`src/rtl/osd_pkg.sv`:
```
// rtl/osd_pkg.sv - shared OSD types and width helpers
package osd_pkg;

    localparam int OSD_N_DEFAULT = 64;
    localparam int OSD_Q_DEFAULT = 6;

    typedef enum logic [1:0] {
        ST_LOAD = 2'd0,
        ST_RANK = 2'd1,
        ST_DONE = 2'd2
    } osd_state_e;

    // Index width for an N-position codeword; never narrower than one bit.
    function automatic int idx_width(input int n);
        return (n > 1) ? $clog2(n) : 1;
    endfunction

    // A Q-bit signed LLR has a (Q-1)-bit saturated magnitude.
    function automatic int mag_width(input int q);
        return q - 1;
    endfunction

endpackage

```
`src/rtl/reliability_sort_perm_rank_counter.sv`:
```
// rtl/reliability_sort_perm_rank_counter.sv - combinational rank of position k
module rank_counter #(
    parameter int N = 64,
    parameter int M = 5,
    parameter int W = 6
) (
    input  logic [N*M-1:0] mag_flat,
    input  logic [W-1:0]   k,
    output logic [W-1:0]   rank
);

    logic [M-1:0] mag_k;
    logic [N-1:0] beats;

    // One comparator per position: j outranks k if stronger, or equal with lower index.
    always_comb begin
        mag_k = mag_flat[k*M +: M];
        beats = '0;
        for (int j = 0; j < N; j++) begin
            if (mag_flat[j*M +: M] > mag_k) begin
                beats[j] = 1'b1;
            end else if ((mag_flat[j*M +: M] == mag_k) && (W'(j) < k)) begin
                beats[j] = 1'b1;
            end
        end
    end

    // Popcount of the comparator results; at most N-1 so it fits in W bits.
    always_comb begin
        rank = '0;
        for (int j = 0; j < N; j++) begin
            rank = rank + W'(beats[j]);
        end
    end

endmodule

```
`src/rtl/reliability_sort_perm.sv`:
```
// rtl/reliability_sort_perm.sv - serial LLR load, reliability sort, permutation output
module reliability_sort_perm
    import osd_pkg::*;
#(
    parameter int N = OSD_N_DEFAULT,
    parameter int Q = OSD_Q_DEFAULT,
    parameter int W = idx_width(N)
) (
    input  logic                clk,
    input  logic                rst,
    input  logic                in_valid,
    output logic                in_ready,
    input  logic signed [Q-1:0] in_llr,
    output logic                out_valid,
    input  logic                out_ready,
    output logic [N-1:0]        hard_flat,
    output logic [N*W-1:0]      lambda1_flat,
    output logic [N*W-1:0]      lambda1_inv_flat
);

    localparam int             M    = mag_width(Q);
    localparam logic [W-1:0]   LAST = W'(N - 1);

    osd_state_e       state;
    logic [W-1:0]     cnt;
    logic [N*M-1:0]   mag_mem;
    logic [N-1:0]     hard_mem;
    logic [N*W-1:0]   lam_work;
    logic [N*W-1:0]   lam_inv_work;
    logic [N*W-1:0]   lam_next;
    logic [N*W-1:0]   lam_inv_next;
    logic [Q-1:0]     neg_llr;
    logic [M-1:0]     in_mag;
    logic [W-1:0]     rank_k;

    // Saturated magnitude: the most negative code has no positive twin, so clamp it.
    always_comb begin
        neg_llr = -in_llr;
        if (in_llr == {1'b1, {(Q-1){1'b0}}}) begin
            in_mag = '1;
        end else if (in_llr[Q-1]) begin
            in_mag = neg_llr[M-1:0];
        end else begin
            in_mag = in_llr[M-1:0];
        end
    end

    rank_counter #(
        .N (N),
        .M (M),
        .W (W)
    ) u_rank_counter (
        .mag_flat (mag_mem),
        .k        (cnt),
        .rank     (rank_k)
    );

    // Working permutations with this cycle's entry applied; also feeds the final snapshot.
    always_comb begin
        lam_next                    = lam_work;
        lam_inv_next                = lam_inv_work;
        lam_next[rank_k*W +: W]     = cnt;
        lam_inv_next[cnt*W +: W]    = rank_k;
    end

    // Control FSM, sample storage, and output snapshot taken only when a frame completes.
    always_ff @(posedge clk) begin
        if (rst) begin
            state            <= ST_LOAD;
            cnt              <= '0;
            in_ready         <= 1'b0;
            out_valid        <= 1'b0;
            hard_flat        <= '0;
            lambda1_flat     <= '0;
            lambda1_inv_flat <= '0;
        end else begin
            case (state)
                ST_LOAD: begin
                    in_ready <= 1'b1;
                    if (in_valid && in_ready) begin
                        mag_mem[cnt*M +: M] <= in_mag;
                        hard_mem[cnt]       <= in_llr[Q-1];
                        if (cnt == LAST) begin
                            cnt      <= '0;
                            in_ready <= 1'b0;
                            state    <= ST_RANK;
                        end else begin
                            cnt <= cnt + 1'b1;
                        end
                    end
                end
                ST_RANK: begin
                    lam_work     <= lam_next;
                    lam_inv_work <= lam_inv_next;
                    if (cnt == LAST) begin
                        cnt              <= '0;
                        out_valid        <= 1'b1;
                        hard_flat        <= hard_mem;
                        lambda1_flat     <= lam_next;
                        lambda1_inv_flat <= lam_inv_next;
                        state            <= ST_DONE;
                    end else begin
                        cnt <= cnt + 1'b1;
                    end
                end
                ST_DONE: begin
                    if (out_ready) begin
                        out_valid <= 1'b0;
                        in_ready  <= 1'b1;
                        cnt       <= '0;
                        state     <= ST_LOAD;
                    end
                end
                default: begin
                    state    <= ST_LOAD;
                    cnt      <= '0;
                    in_ready <= 1'b0;
                end
            endcase
        end
    end

endmodule
```
`config.mk`:
```
export PLATFORM = ihp-sg13g2
export DESIGN_NAME = reliability_sort_perm
export DESIGN_NICKNAME = d
export VERILOG_FILES = /design/src/rtl/osd_pkg.sv /design/src/rtl/reliability_sort_perm_rank_counter.sv /design/src/rtl/reliability_sort_perm.sv
export SDC_FILE = /design/constraint.sdc
export NUM_CORES = 2
export LEC_CHECK = 0
export BUFFER_PORTS_ARGS = -buffer_cell sg13g2_buf_2
export CAP_MARGIN = 20
export CORE_MARGIN = 20
export CORE_UTILIZATION = 45
export CTS_CLUSTER_SIZE = 5
export DETAILED_ROUTE_END_ITERATION = 6
export SLEW_MARGIN = 30
export SYNTH_ARGS = -nofsm -noshare
export SYNTH_HDL_FRONTEND = slang
export SYNTH_HIERARCHICAL = 1
export SYNTH_SLANG_ARGS = --single-unit
```
`constraint.sdc`:
```
create_clock -name clk -period 7.4 [get_ports clk]
set_input_delay 0.74 -clock clk [delete_from_list [all_inputs] [get_ports clk]]
set_output_delay 0.74 -clock clk [all_outputs]
set_load 0.01 [all_outputs]
```
==> qor.csv <==
metric,value,unit
outcome,"complete, but fails checks",
violations,max-fanout violations,
vias_post_dr,101000,
maxSlewViolCount,0,
grt_antenna_before_repair,5,
post_synth_main_area_contributors,"dfrbpq_1 52%, o21ai_1 8.8%, nand2_1 6.9%",
critical_path_class,flop to flop,
cp.arrival,7.61,ns
timing.critical_path.mode_cell,buf_1,
switching_fraction,19.7,%
final.hold.worst_slack,0.280,ns
final.min_clock_period,7.27,ns
logic_gate_share_of_total_power,8.8,%
max_cap_violations,0,
wirelength,628,mm
tightestPinTransition,1.13,ns
min-delay-start,lam_work[131],
cts-buffers-inserted,479,
internal_power,25.6,mW
post_synth_inst_count,11500,
postSynthAreaPerCell,16.3,um^2
clock_path_buffers,4,
synth.top_cell.area_share,52.1,%
crit_fanout,8,
estimated_wirelength_of_the_detail_placed_design,514,mm
clock_root_buffer,buf_16,
clock_network_power_share,45.3,%
clock_tree.htree_level_count,6,
whs_path_depth,2,
clock-sinks,1988,
layout_worst_path_cycle_share,98.2,%
timing.hold.worst.class,flop to flop,
net-switching-power,6.26,mW
cts.hold.buffers_added,0,
grt_pass1_vias,95300,
grt_pass1_wl,860,mm
max_freq,138,MHz
initial_core_util,45.4,%
drt.antenna.violating_nets,0,
remaining_drc_errors,0,
synthDominantAreaCellType,dfrbpq_1,
area_of_the_core,412000,um^2
synth.ff_latch_count,1988,
pwr-share-seq,45.9,%
post_place_cells,14400,
synth_most_common_cell,dfrbpq_1,
setup.worst_path.start,cnt[0],
number_of_standard_cells_in_the_layout_taps_in_and_fillers_out,15000,
synth.yosys.seq_area_share,52.1,%
ys_warns,4,
slew_headroom,55.0,%
fin_worst_skew,0.0383,ns
setup_viol_count_final,0,
crit-reg2reg-launch,cnt[0],
timing_hold_violations_final,0,
clock_latency_on_the_worst_skew_pair,0.50,ns
nNetsFinal,15000,
ys_types,43,
clock_tree_from_tritoncts,done,
floorplan.rows,169,
drive_gt1_share,12.1,%
totalPowerFinal,31.8,mW
route.detailed.vias_per_inst,6.73,
power.static_leakage,12700,nW
drt_iter0_markers,10100,
tapcell.inserted,0,
grt_usage,16.4,%
count_of_buffers_from_port_buffering,843,
worst-r2r-cell-count,44,
gpl.final_weighted_congestion,0.648,
slowest_delay,0.32,ns
grt_max_degree,17,
worst_ir_drop_vdd,10500,uV
dieWidth,685,um
worst_setup_path_end_kind,flop,
number_of_max_fanout_violations_in_the_final_report,1,
cp_data_required_time,7.74,ns
clk_pin_slew,0.02,ns
synth-main-ff-cell,dfrbpq_1,
mappedNetlistArea,187000,um^2
drt-wirelength-per-cell,41.8,um
grt_overflow,0,
io_pins,844,
design.die.area,469000,um^2
drt_pre_antenna_iters,7,
powerDensity,137,nW/um^2
startpoint_type,flop,
critical_path.slowest_cell,a22oi_1,
die_h,685,um
post_synth_most_frequent_cells,"1988 x dfrbpq_1, 1824 x o21ai_1, 1776 x nand2_1, 890 x a21oi_1, 654 x buf_1",
syn2layout_area_growth,24.2,%
-- registers in the layout (all words and copies together), names as in the netlist --
| name | count |
|---|---|
| mag_mem | 320 |
| cnt | 6 |
| state | 2 |
| in_ready | 1 |
| lambda1_flat | 384 |
| lambda1_inv_flat | 384 |
| hard_flat | 64 |
| hard_mem | 64 |
| out_valid | 1 |
| lam_inv_work | 378 |
| lam_work | 384 |
-- worst max-delay path: cells and delay by family (launching register included) --
family / cells / cell delay, ns
compound gates: 16 / 2.69
buf+inv: 13 / 1.95
simple gates: 9 / 1.30
xor+xnor: 4 / 0.58
mux: 2 / 0.37
flops: 1 / 0.21
-- layer usage --
layer / wire length [um] / share of wire, % / track usage, %
Metal3: 283000 / 45 / 27.2
Metal5: 7850 / 1.2 / 0.455
Metal4: 62900 / 10 / 2.60
Metal2: 274000 / 44 / 36.5
-- per-stage QoR --
step | setup TNS (ns) | area, um^2 | setup WS [ns] | utilization (%)
final | 0 | 232000 | 0.133 | 56.4
after global routing | -4.15 | 232000 | -0.0882 | 56.4
after CTS | 0 | 231000 | 0.00452 | 56.2
after detailed placement | -13.84 | 208000 | -0.243 | 50.4
after global placement | 0 | 208000 | 0.0128 | 50.4
after floorplan | 0 | 201000 | 2.01 | -
-- cell type report --
type / instances / area (um^2)
Antenna cell: 2 / 10.9
Clock buffer: 521 / 23600
Clock inverter: 1 / 7.26
Fill cell: 21900 / 179000
Inverter: 275 / 1510
Multi-Input combinational cell: 7784 / 73900
Sequential cell: 1988 / 97400
Tie cell: 1988 / 14400
Timing Repair Buffer: 2462 / 21300
-- repair_timing --
item / CTS / global route
setup buffers: 9 / 80
gates resized for setup: 4 / 70
pin swaps: 5 / 51
endpoints found under the hold margin: 0 / 0
endpoints found under the setup margin: 598 / 1201
-- power by group through the flow --
stage / Sequential (mW) / Combinational [mW] / Clock (mW)
after floorplan: 14.7 / 1.90 / 0
after global placement: 14.7 / 2.59 / 0
after detailed placement: 14.7 / 2.61 / 0
after CTS: 14.6 / 2.63 / 14.3
after global routing: 14.6 / 2.95 / 14.8
final: 14.6 / 2.82 / 14.4
-- cell usage in the layout, fill, tap and decap left out, types with 9 or more instances in the layout --
| cell | instances |
|---|---|
| a21o_1 | 89 |
| a21oi_1 | 887 |
| a21oi_2 | 9 |
| a221oi_1 | 210 |
| a22oi_1 | 535 |
| and2_1 | 167 |
| and3_1 | 43 |
| and4_1 | 16 |
| buf_1 | 1253 |
| buf_16 | 521 |
| buf_2 | 1075 |
| buf_4 | 79 |
| buf_8 | 55 |
| dfrbpq_1 | 1987 |
| inv_1 | 269 |
| mux2_1 | 361 |
| nand2_1 | 1771 |
| nand2_2 | 14 |
| nand2b_1 | 170 |
| nand3_1 | 456 |
| nand3b_1 | 28 |
| nand4_1 | 76 |
| nor2_1 | 584 |
| nor2_2 | 22 |
| nor2b_1 | 71 |
| nor3_1 | 130 |
| nor4_1 | 27 |
| nor4_2 | 10 |
| o21ai_1 | 1824 |
| or2_1 | 108 |
| or3_1 | 18 |
| or4_1 | 23 |
| tiehi | 1988 |
| xnor2_1 | 85 |
| xor2_1 | 24 |
-- kinds of logic (layout without fill, tap and decap cells) --
kind of cell           after synthesis  count (layout)  share of synthesized area, %
AND/OR/NAND/NOR                   3748            3748                          16.4
AO/OA/AOI/OAI                     3556            3556                          18.6
flip-flops                        1988            1988                          52.1
multiplexers                       371             371                          3.69
XOR/XNOR                           109             109                         0.846
buffers and inverters             1702            3259                          8.43
other                                1            1990                       0.00388
-- path summary, 6_finish.rpt --
check                       to  slack [ns]
max          lambda1_flat[202]        0.13
min              lam_work[131]        0.28
max reg2reg  lambda1_flat[202]        0.13
min reg2reg      lam_work[131]        0.28
No activity file was read; power rests on OpenSTA's default activity.
